## src/rtl/alu_exec_stage.sv

```systemverilog
// alu_exec_stage
//   Sequential 32-bit execute stage. It takes an operand/op bundle from decode
//   and returns a registered result and flags to writeback. Valid/ready
//   handshakes are used on both sides. SUB is computed as a + ~b + 1. Each
//   shift moves one bit per cycle.
//
//   Ports
//     clk, reset_n          rising-edge clock, synchronous active-low reset
//     in_valid / in_ready   upstream handshake (in_ready is registered)
//     in_op, in_a, in_b     000 ADD 001 SUB 010 AND 011 OR 100 XOR 101 NOT(a)
//                           110 SLL 111 SRL (shift amount = in_b[4:0])
//     out_valid / out_ready downstream handshake
//     out_result            result word
//     out_zero              result == 0
//     out_carry             ADD carry-out, SUB no-borrow, else 0
//     out_ovf               signed overflow for ADD/SUB, else 0
//     out_err               illegal op (shift requested with shifts compiled out)
//
//   Build option
//     ALU_SHIFT_EN  defined  : SLL/SRL iterate in S_SHIFT and out_err is tied 0.
//                   undefined: SLL/SRL finish in one cycle with result 0,
//                              zero=1 and err=1.
//
//   state   | meaning
//   S_IDLE  | in_ready high, waiting for a bundle
//   S_SHIFT | shifting the working value one bit per cycle (ALU_SHIFT_EN only)
//   S_HOLD  | result valid, held until out_ready
module alu_exec_stage #(
    parameter int WIDTH = 32
) (
    input  logic             clk,
    input  logic             reset_n,
    input  logic             in_valid,
    output logic             in_ready,
    input  logic [2:0]       in_op,
    input  logic [WIDTH-1:0] in_a,
    input  logic [WIDTH-1:0] in_b,
    output logic             out_valid,
    input  logic             out_ready,
    output logic [WIDTH-1:0] out_result,
    output logic             out_zero,
    output logic             out_carry,
    output logic             out_ovf,
    output logic             out_err
);
    localparam logic [2:0] OP_ADD = 3'b000;
    localparam logic [2:0] OP_SUB = 3'b001;
    localparam logic [2:0] OP_AND = 3'b010;
    localparam logic [2:0] OP_OR  = 3'b011;
    localparam logic [2:0] OP_XOR = 3'b100;
    localparam logic [2:0] OP_NOT = 3'b101;
    localparam logic [2:0] OP_SLL = 3'b110;
    localparam logic [2:0] OP_SRL = 3'b111;

`ifdef ALU_SHIFT_EN
    typedef enum logic [1:0] {S_IDLE = 2'd0, S_SHIFT = 2'd1, S_HOLD = 2'd2} state_t;
`else
    typedef enum logic [1:0] {S_IDLE = 2'd0, S_HOLD = 2'd2} state_t;
`endif

    state_t           r_state;
    state_t           w_state_nxt;
    logic             r_in_ready;
    logic             r_out_valid;
    logic [WIDTH-1:0] r_result;
    logic             r_zero;
    logic             r_carry;
    logic             r_ovf;

    logic             w_accept;
    logic             w_is_shift;
    logic             w_is_sub;
    logic             w_is_arith;
    logic [WIDTH-1:0] w_opb;
    logic [WIDTH:0]   w_sum;
    logic             w_ovf;
    logic [WIDTH-1:0] w_alu_res;

    assign w_accept   = in_valid & r_in_ready;
    assign w_is_shift = (in_op == OP_SLL) | (in_op == OP_SRL);
    assign w_is_sub   = (in_op == OP_SUB);
    assign w_is_arith = (in_op == OP_ADD) | w_is_sub;

    // The SUB path reuses the adder: the inverted B plus a carry-in of 1.
    assign w_opb = w_is_sub ? ~in_b : in_b;
    assign w_sum = {1'b0, in_a} + {1'b0, w_opb} + {{WIDTH{1'b0}}, w_is_sub};
    assign w_ovf = (in_a[WIDTH-1] == w_opb[WIDTH-1]) & (w_sum[WIDTH-1] != in_a[WIDTH-1]);

    always_comb begin
        w_alu_res = '0;
        case (in_op)
            OP_ADD, OP_SUB: w_alu_res = w_sum[WIDTH-1:0];
            OP_AND:         w_alu_res = in_a & in_b;
            OP_OR:          w_alu_res = in_a | in_b;
            OP_XOR:         w_alu_res = in_a ^ in_b;
            OP_NOT:         w_alu_res = ~in_a;
            default:        w_alu_res = '0;
        endcase
    end

`ifdef ALU_SHIFT_EN
    logic [4:0]       r_cnt;
    logic             r_srl;
    logic             w_long_shift;
    logic [WIDTH-1:0] w_shift_nxt;

    assign w_long_shift = w_is_shift & (in_b[4:0] != 5'd0);
    assign w_shift_nxt  = r_srl ? (r_result >> 1) : (r_result << 1);
    assign out_err      = 1'b0;
`else
    logic r_err;
    assign out_err = r_err;
`endif

    always_comb begin
        w_state_nxt = r_state;
        case (r_state)
            S_IDLE: begin
                if (w_accept) begin
                    w_state_nxt = S_HOLD;
`ifdef ALU_SHIFT_EN
                    if (w_long_shift) w_state_nxt = S_SHIFT;
`endif
                end
            end
`ifdef ALU_SHIFT_EN
            S_SHIFT: if (r_cnt == 5'd1) w_state_nxt = S_HOLD;
`endif
            S_HOLD:  if (out_ready) w_state_nxt = S_IDLE;
            default: w_state_nxt = S_IDLE;
        endcase
    end

    always_ff @(posedge clk) begin
        if (!reset_n) r_state <= S_IDLE;
        else          r_state <= w_state_nxt;
    end

    always_ff @(posedge clk) begin
        if (!reset_n) begin
            r_in_ready  <= 1'b0;
            r_out_valid <= 1'b0;
            r_result    <= '0;
            r_zero      <= 1'b0;
            r_carry     <= 1'b0;
            r_ovf       <= 1'b0;
`ifdef ALU_SHIFT_EN
            r_cnt       <= 5'd0;
            r_srl       <= 1'b0;
`else
            r_err       <= 1'b0;
`endif
        end else begin
            // Registered ready keeps it low for the whole reset and
            // raises it on the first edge after release.
            r_in_ready <= (w_state_nxt == S_IDLE);
            case (r_state)
                S_IDLE: begin
                    if (w_accept) begin
                        r_carry <= 1'b0;
                        r_ovf   <= 1'b0;
                        if (w_is_shift) begin
`ifdef ALU_SHIFT_EN
                            // r_result doubles as the shift working register.
                            r_result    <= in_a;
                            r_srl       <= in_op[0];
                            r_cnt       <= in_b[4:0];
                            r_zero      <= (in_a == '0);
                            r_out_valid <= (in_b[4:0] == 5'd0);
`else
                            r_result    <= '0;
                            r_zero      <= 1'b1;
                            r_err       <= 1'b1;
                            r_out_valid <= 1'b1;
`endif
                        end else begin
                            r_result    <= w_alu_res;
                            r_zero      <= (w_alu_res == '0);
                            r_carry     <= w_is_arith & w_sum[WIDTH];
                            r_ovf       <= w_is_arith & w_ovf;
                            r_out_valid <= 1'b1;
`ifndef ALU_SHIFT_EN
                            r_err       <= 1'b0;
`endif
                        end
                    end
                end
`ifdef ALU_SHIFT_EN
                S_SHIFT: begin
                    r_result <= w_shift_nxt;
                    r_cnt    <= r_cnt - 5'd1;
                    if (r_cnt == 5'd1) begin
                        r_zero      <= (w_shift_nxt == '0);
                        r_out_valid <= 1'b1;
                    end
                end
`endif
                S_HOLD: if (out_ready) r_out_valid <= 1'b0;
                default: ;
            endcase
        end
    end

    assign in_ready   = r_in_ready;
    assign out_valid  = r_out_valid;
    assign out_result = r_result;
    assign out_zero   = r_zero;
    assign out_carry  = r_carry;
    assign out_ovf    = r_ovf;
endmodule
```

## config.mk

```make
export PLATFORM = asap7
export DESIGN_NAME = alu_exec_stage
export DESIGN_NICKNAME = d
export VERILOG_FILES = /design/src/rtl/alu_exec_stage.sv
export SDC_FILE = /design/constraint.sdc
export NUM_CORES = 1
export LEC_CHECK = 0
export BUFFER_PORTS_ARGS = -buffer_cell BUFx2_ASAP7_75t_R
export CORE_MARGIN = 1
export CORE_UTILIZATION = 55
export CORNER = WC
export DETAILED_ROUTE_END_ITERATION = 6
export HOLD_SLACK_MARGIN = 8.0
export PLACE_DENSITY = 0.85
export SKIP_CTS_REPAIR_TIMING = 1
export SYNTH_ARGS = -nofsm -noshare
export SYNTH_HDL_FRONTEND = slang
export SYNTH_SLANG_ARGS = --single-unit
```

## constraint.sdc

```tcl
# times in ps, capacitances in fF
create_clock -name clk -period 800 [get_ports clk]
set_input_delay 40 -clock clk [delete_from_list [all_inputs] [get_ports clk]]
set_output_delay 40 -clock clk [all_outputs]
set_load 2 [all_outputs]
```

==> results, run 1 <==
- For this run, design rule violations remaining after detail routing come to 0.
- The largest vdd supply drop is 0.991 mV.
- For this run, the register share of the synthesized area comes to 0.0953.
- The most common cell after layout, fill and taps aside is BUFx2_ASAP7_75t_R.
- The number of pins exceeding their max-slew limit in the final report is 0.
- The worst register-to-register path ends at out_zero.
- The die area is 280 sq um.
- The number of buffers inserted during clock tree synthesis is 5.
- The worst hold path terminates at out_valid.
- During I/O placement, the number of pins put on the boundary was 109.
- In the layout the commonest cells are BUFx2_ASAP7_75t_R, AO21x1_ASAP7_75t_R, INVx1_ASAP7_75t_R.
- For this design the ratio of total power to cell area is 1730 nW/um^2.
- Detailed routing inserted a total of 11600 vias.
- The internal reg-to-reg setup slack is 250 ps.
- Dividing the detail-routed via count by the number of cells gives 8.32.
- The fraction of layout cells with a size suffix above 1 is 0.421.
- The number of nets at the end of the flow is 1352.
- The switching share of total power is 0.404.
- Of all cell types, the one taking the most synthesized area is DFFHQNx1_ASAP7_75t_R.
- The startpoint identified for the worst register-to-register timing path is r_state[1].
- Cell internal power was estimated by the tool at 0.000135 W.
- The count of buffers inserted at the top-level ports is 108.
- The final antenna-violating net count is 0.
- The Yosys warning count is 1.
- The worst endpoint required time is 852 ps.
- Timing analysis after detailed placement gives a worst setup slack of 12.6 ps.
- In the global route stage, overall resource usage came out at 0.128.
- The latest clock arrival within the worst-skew pair is 81 ps.
- For the worst flop-to-flop path, the logic depth is 9.
- The final hold slack is 27.0 ps.
- Setup slack closes at 96.3 ps.
- By area the synthesized netlist is led by DFFHQNx1_ASAP7_75t_R, AO21x1_ASAP7_75t_R, NAND2x1_ASAP7_75t_R, OA211x2_ASAP7_75t_R, AND3x1_ASAP7_75t_R.
- The post-layout utilization of the core is 0.621.
- The library cell used as clock root buffer is BUFx4_ASAP7_75t_R.
- Setup repair after global routing left no endpoint under its margin.
- The worst min-delay path startpoint is out_ready.
- The highest achievable clock rate is 1420 MHz.
- The worst pin sits at a relative slew slack of 0.261.
- The share of synthesized flip-flops with an asynchronous set or reset is 0.
- The count of maximum capacitance violations is 0.
- The predominant post-synthesis flop cell is DFFHQNx1_ASAP7_75t_R.
- The synthesized netlist contains 42 unique library cells.
- The first-pass GRT wire length is 4.85 mm.
- Of the total power, registers draw 0.224.
- Clock-pin slew was measured on the worst setup and hold paths at 34 ps.
- The per-cell routed wire length is 2.21 um.
- In this run the deepest clock path goes through 2 buffers.
- The clock period minus worst slack is 704 ps.
- The H-tree was split into 2 levels.
- The number of global-route vias before repair came to 10000.
- Of the available clock period, the critical path in the final layout requires 0.880.
- The number of nets in the synthesized netlist is 1218.
- For this block, the initial DRC count from the detailed router was 375.
- The sum of overflow across all layers after global routing is 0.
- The routed wire length is 3.06 mm.
- The register bit total from synthesis is 39.
- The floorplan row count is 54.
- The largest net degree at the start of global routing is 62.
- The setup-violating endpoint count in the final report is 0.
- The run finished with clean final reports.
- The clock tree skew after final layout is 5.12 ps.
- The die is 16.7 um tall.
- The netlist area before placement is 119 sq um.
- The logic gate share of total power is 0.656.
- TritonCTS built the clock tree.
- The core region is 214 sq um.
- The number of diodes is 0.
- The number of stages on the worst hold path is 4.
- At the end of routability-driven placement, the weighted congestion stood at 0.620.
- Counting every instance in the synthesized netlist gives 1146.
- The kind of capture point of the worst setup path is a register.
- Compared with the post-synthesis result, the final layout area differs by 11.6%.
- The kind of path behind the tightest hold check is in -> reg.
- The leakage power summed over all cells is 1510 nW.
- The effective utilization at floorplan is 0.557.
- STA classifies the critical path startpoint as an input port.
- The slew of the pin with the lowest slew margin is 236 ps.
- For this design, the sink count on the clock tree is 39.
- The final number of hold-violating endpoints is 0.
- Averaged over all synthesized cells, the footprint is 0.104 sq um.
- The total power draw is 0.000230 W.
- The share of Yosys cell area claimed by the top area cell type is 0.0953.
- For this run, the detailed router's first-pass iteration total came to 4.
- The summed negative setup slack over all endpoints is 0 ps.
- The largest fanout on the critical path is 34.
- For the worst setup path, the data arrival time is 755 ps.
- By startpoint and endpoint, the worst setup path is classified as in -> reg.
- The part of the total power dissipated in the clock network is 0.120.
- The HPWL after detailed placement is 2.42 mm.
- The net switching power figure is 0.0000929 W.
- The overall die width is 16.7 um.
-- flip-flops by register name, summed over array words and instances (netlist names) --
name,cells
out_valid,1
out_result,32
out_err,1
out_zero,1
in_ready,1
out_carry,1
out_ovf,1
r_state,1
-- critical path, stage by stage --
cell and delay [ps]:
BUFx2_ASAP7_75t_R 33, OR2x2_ASAP7_75t_R 49, BUFx6f_ASAP7_75t_R 46, OR4x1_ASAP7_75t_R 71, AND4x1_ASAP7_75t_R 53, OA211x2_ASAP7_75t_R 69
AO211x2_ASAP7_75t_R 43, AO211x2_ASAP7_75t_R 44, AO221x1_ASAP7_75t_R 63, AO21x1_ASAP7_75t_R 47, AO21x1_ASAP7_75t_R 43, OR4x1_ASAP7_75t_R 62
OA211x2_ASAP7_75t_R 59, AOI211x1_ASAP7_75t_R 22
-- worst max path at each step --
stage / from / to / slack [ps] / cells past startpoint
5_1_grt: in_op[2] / out_zero / 87 / 16
6_report: in_op[2] / out_result[30] / 96 / 14
3_5_place_dp: in_op[2] / out_zero / 13 / 16
3_3_place_gp: in_op[2] / out_zero / 18 / 16
4_1_cts: in_op[2] / out_zero / 103 / 16
2_1_floorplan: in_op[2] / out_zero / -42 / 18
-- metrics by stage --
| stage | cells | instance area, sq um |
|---|---|---|
| after detailed placement | 1380 | 132 |
| after global placement | 1380 | 132 |
| after CTS | 1388 | 133 |
| after global routing | 1389 | 133 |
| after floorplan | 1146 | 120 |
| final | 1389 | 133 |
-- metal layers --
metal  wire length (um)  vias to the layer above  part of all wire  global-route usage
M7                    0                        -                 0                   0
M6                    0                        0                 0                   0
M5                   75                        2             0.024              0.0217
M4                  506                       97              0.17              0.0303
M3                 1430                     1037              0.47               0.252
M2                 1050                     5991              0.34               0.317
M1                    -                     4432                 -                   -
-- power by group through the flow --
stage / clock (W) / combinational, W / sequential, W
finish: 0.0000275 / 0.000151 / 0.0000515
global placement: 0 / 0.000147 / 0.0000531
detailed placement: 0 / 0.000149 / 0.0000532
floorplan: 0 / 0.000116 / 0.0000530
global route: 0.0000292 / 0.000157 / 0.0000516
CTS: 0.0000280 / 0.000149 / 0.0000515
-- Yosys cell counts, types with 10 or more instances --
master,count
AO221x1_ASAP7_75t_R,30
DFFHQNx1_ASAP7_75t_R,39
AND3x1_ASAP7_75t_R,87
AND4x1_ASAP7_75t_R,56
OR4x1_ASAP7_75t_R,47
OR3x1_ASAP7_75t_R,32
INVx1_ASAP7_75t_R,119
AND2x2_ASAP7_75t_R,64
NOR2x1_ASAP7_75t_R,22
XNOR2x2_ASAP7_75t_R,21
OA211x2_ASAP7_75t_R,66
OR2x2_ASAP7_75t_R,53
OA21x2_ASAP7_75t_R,48
BUFx2_ASAP7_75t_R,101
AOI21x1_ASAP7_75t_R,26
NAND2x1_ASAP7_75t_R,88
AO21x1_ASAP7_75t_R,124
AO211x2_ASAP7_75t_R,10
AOI211x1_ASAP7_75t_R,22
-- kinds of logic (layout without fill, tap and decap cells) --
kind of cell	count (synthesis)	count (layout)	share of synthesized area
flops	39	39	0.0953
fa+ha+maj	8	8	0.00941
simple gates	475	475	0.373
xor+xnor	25	25	0.0336
buf+inv	229	364	0.115
compound gates	370	370	0.373
-- area by class of cell --
cell class | count | area, sq um
clock buffers | 8 | 0.816
fillers | 1163 | 81.1
inverters | 119 | 5.23
multi-input cells | 878 | 94.2
flip-flops and latches | 39 | 11.4
well taps | 108 | 3.15
repair buffers | 237 | 18.3
Note: power is estimated with default switching activity, not from simulation.
==> inputs of run 2 (changes only) <==
Settings changed: ABC_AREA set to 1, CAP_MARGIN set to 20, PLACE_DENSITY 0.85 to 0.93.
==> results, run 2 <==
- The final estimated routing congestion in global placement is 0.645 (+4.1%).
- The number of diodes was 0 (unchanged).
- The cell repeated most along the worst path is NAND2x1_ASAP7_75t_R.
- Among all flip-flop cells after synthesis, the most frequent one is DFFHQNx1_ASAP7_75t_R.
- The worst endpoint required time is 856 ps (+4 ps).
- The worst-case headroom to the max-slew limit was 0.281 (+0.0201).
- The count of maximum capacitance violations is 0 (unchanged).
- The latest clock arrival within the worst-skew pair is 81 ps (about the same).
- After synthesis, the cell types taking the most area are AOI21x1_ASAP7_75t_R, NOR2x1_ASAP7_75t_R, NAND2x1_ASAP7_75t_R, DFFHQNx1_ASAP7_75t_R, OAI21x1_ASAP7_75t_R.
- The worst setup path is captured at a register.
- The per-cell routed wire length is 1.91 um (-13%).
- The share of Yosys cell area claimed by the top area cell type is 0.132 (+0.0366).
- The final non-filler cell area is 122 sq um (-8.6%).
- The final number of hold-violating endpoints came to 0 (unchanged).
- The leakage power summed over all cells was 1260 nW (-17%).
- The count of buffers inserted at the top-level ports is 108 (unchanged).
- The number of cells produced by synthesis was 1124 (-1.9%).
- The final antenna-violating net count is 0 (unchanged).
- The clock transition time at the flip-flop clock pins of the worst setup and hold paths was 33 ps (about the same).
- The register bit total from synthesis was 39 (unchanged).
- The DRC violation count after routing was 0 (unchanged).
- The net switching power figure came to 0.000104 W (+12%).
- The overall die width was 16.3 um (-2.6%).
- In the layout the commonest cells are INVx1_ASAP7_75t_R, NOR2x1_ASAP7_75t_R, NAND2x1_ASAP7_75t_R.
- The cell with the most instances after synthesis is INVx1_ASAP7_75t_R.
- The number of optimization iterations in the first detailed-route pass is 4 (unchanged).
- The worst setup path is launched from an input port.
- The netlist area before placement is 112 sq um (-5.8%).
- The first-pass GRT wire length is 4.07 mm (-16%).
- The critical path launch point is in_op[2].
- The core region area is 200 sq um (-6.5%).
- The fraction of layout cells with a size suffix above 1 came to 0.260 (-0.161).
- The arrival time of the worst setup path was 747 ps (-8 ps).
- The number of DRC violations after detailed-routing iteration 0 is 198 (-47%).
- The commonest cells after synthesis are INVx1_ASAP7_75t_R, NOR2x1_ASAP7_75t_R, NAND2x1_ASAP7_75t_R.
- The clock sink total was 39 (unchanged).
- The worst hold path belongs to the class in -> reg.
- The largest fanout on the critical path is 46 (+35%).
- The part of the total power dissipated in the clock network is 0.110 (-0.010).
- The flow ran to the end, and the final reports show no timing, DRC or antenna violations.
- The post-route M2 wirelength is 869 um (-17%).
- The classification of the worst setup path is in -> reg.
- The floorplan row count was 52 (-3.7%).
- The share of power burned in registers is 0.232 (+0.008).
- The share of synthesized flip-flops with an asynchronous set or reset is 0 (unchanged).
- The clock period minus worst slack came to 692 ps (-12.1 ps).
- The slowest stage cell on the critical path is AND2x2_ASAP7_75t_R.
- The logic gate share of total power is 0.658 (+0.002).
- The die area is 265 sq um (-5.2%).
- Walking the worst path, the cells encountered are BUFx2 -> NOR2x2 -> BUFx6f -> AND2x2 -> NAND2x1 -> AOI21x1 -> NOR2x1 -> NAND2x1 -> INVx1 -> NAND2x1 -> NOR2x1 -> NAND2x1 -> AOI21x1 -> INVx1 -> NAND2x1 -> AOI21x1 -> NAND2x1 -> NOR3x1 -> NAND3x1 -> AOI21x1.
- The library cell used most frequently in the layout, excluding fill and tap cells, is INVx1_ASAP7_75t_R.
- The sum of overflow across all layers after global routing is 0 (unchanged).
- The wire length on M4 came to 343 um (-32%).
- The summed negative setup slack over all endpoints came to 0 ps (unchanged).
- The effective utilization at floorplan was 0.561 (+0.00413).
- The slew of the pin with the lowest slew margin is 230 ps (-6.42 ps).
- The highest metal layer carrying signal wires in the routed design is M5.
- The mean instance size in the synthesized netlist is 0.0999 sq um (-4.0%).
- The largest vdd supply drop is 1.04 mV (+4.8%).
- The share of the yosys chip area belonging to registers is 0.101 (+0.00592).
- The routed wire length is 2.51 mm (-18%).
- The overall fraction of global-route tracks in use is 0.115 (-0.0130).
- The post-synthesis cell type with the largest combined area is AOI21x1_ASAP7_75t_R.
- The number of pins exceeding their max-slew limit in the final report was 0 (unchanged).
- The number of distinct library cells after synthesis is 36 (-14%).
- The synthesis-to-layout area growth is 8.26%.
- The cell area power density was 1830 nW/um^2 (+5.8%).
- The largest net degree at the start of global routing came to 47 (-24%).
- The HPWL after detailed placement is 2.16 mm (-11%).
- The root buffer cell chosen for the clock tree is BUFx4_ASAP7_75t_R.
- The internal power contribution is 0.000117 W (-14%).
- The total M3 wirelength after detailed routing is 1.23 mm (-14%).
- The sequential cell area is 11.4 sq um (unchanged).
- The vertical extent of the die is 16.3 um (-2.6%).
- The final critical-path share of the clock period was 0.864 (-0.0151).
- Setup repair after global routing left no endpoint under its margin.
- The delay contributed by the slowest stage of the critical path came to 78 ps (+7 ps).
- The count of vias placed by the detailed router is 9465 (-18%).
- The number of global-route vias before repair came to 8751 (-13%).
- The multi-input logic area is 87.4 sq um (-7.3%).
- The post-place instance area is 121 sq um (-8.6%).
- The worst register-to-register path begins at r_state[1].
- The final hold slack was 18.9 ps (-8.08 ps).
- The clock tree skew after final layout came to 4.65 ps (-0.466 ps).
- The post-detailed-route via-to-cell ratio is 7.21 (-13%).
- The number of filler cells placed in the layout was 972 (-16%).
- The net count after synthesis is 1196 (-1.8%).
- The number of buffers on the longest clock path is 2 (unchanged).
- The I/O pin count was 109 (unchanged).
- The switching share of total power is 0.469 (+0.0645).
- The flip-flop count of the largest register after layout is 32 (unchanged).
- The highest achievable clock rate is 1450 MHz (+1.7%).
- The number of buffers inserted during clock tree synthesis was 5 (unchanged).
- The TritonCTS clock tree is built.
- The deepest level of the CTS H-tree was 2 (unchanged).
- The number of nets at the end of the flow was 1280 (-5.3%).
- The setup-violating endpoint count in the final report is 0 (unchanged).
- The worst min-delay path startpoint is in_a[4].
- The Yosys warning count is 1 (unchanged).
## run 2: cell count changes after synthesis, sizes merged, moves of 44 or more
cell and change:
AOI21 +101, INV +105, OA211 -44, NOR2 +124, OAI21 +89, OR2 -51
BUF -63, AND4 -57, AND3 -75, AO21 -90, NAND2 +52, OR4 -46
## run 2: power groups by stage
stage / registers (W) / logic [W] / clock network, W
after floorplan: 0.0000530 / 0.000121 / 0
after global placement: 0.0000531 / 0.000142 / 0
after detailed placement: 0.0000532 / 0.000145 / 0
after CTS: 0.0000514 / 0.000145 / 0.0000244
after global routing: 0.0000515 / 0.000153 / 0.0000257
final: 0.0000514 / 0.000146 / 0.0000245
## run 2: kinds of logic after synthesis
kind of cell / after synthesis / synth area share
buf+inv: 271 / 0.121
compound gates: 350 / 0.354
flops: 39 / 0.101
simple gates: 412 / 0.350
fa+ha+maj: 2 / 0.00299
xor+xnor: 50 / 0.0714
## run 2: layout make-up
type | count | area share
well taps | 104 | 0.0249
clock buffers | 6 | 0.00480
multi-input cells | 814 | 0.719
repair buffers | 124 | 0.0767
flip-flops and latches | 39 | 0.0935
inverters | 224 | 0.0808
clock inverters | 1 | 0.000600
## run 2: metal layers
layer / track usage / vias to the layer above
M7: 0 / -
M4: 0.0238 / 54
M5: 0.0221 / 0
M2: 0.269 / 5005
M3: 0.240 / 653
M1: - / 3753
M6: 0 / 0
## run 2: per-stage QoR
stage               total power (W)  std cells  worst slack [ps]  utilization
global placement           0.000196       1304              59.6        0.604
floorplan                  0.000174       1124              92.7            -
detailed placement         0.000198       1304              42.7        0.604
finish                     0.000222       1312               108        0.607
CTS                        0.000221       1311               128        0.607
global route               0.000230       1312              94.5        0.607
## run 2: final timing paths
| kind | end | slack, ps | cells after the start |
|---|---|---|---|
| worst min register to register | out_valid | 99 | 2 |
| worst max register to register | out_zero | 315 | 14 |
| worst min-delay path | out_result[4] | 19 | 4 |
| worst max-delay path | out_zero | 108 | 20 |
## run 2: worst max-delay path: cells and delay by family
kind                   cells  cell delay (ps)
and+or+nand+nor           12              397
AOI/OAI and AO/OA          4              106
buffers and inverters      4              167
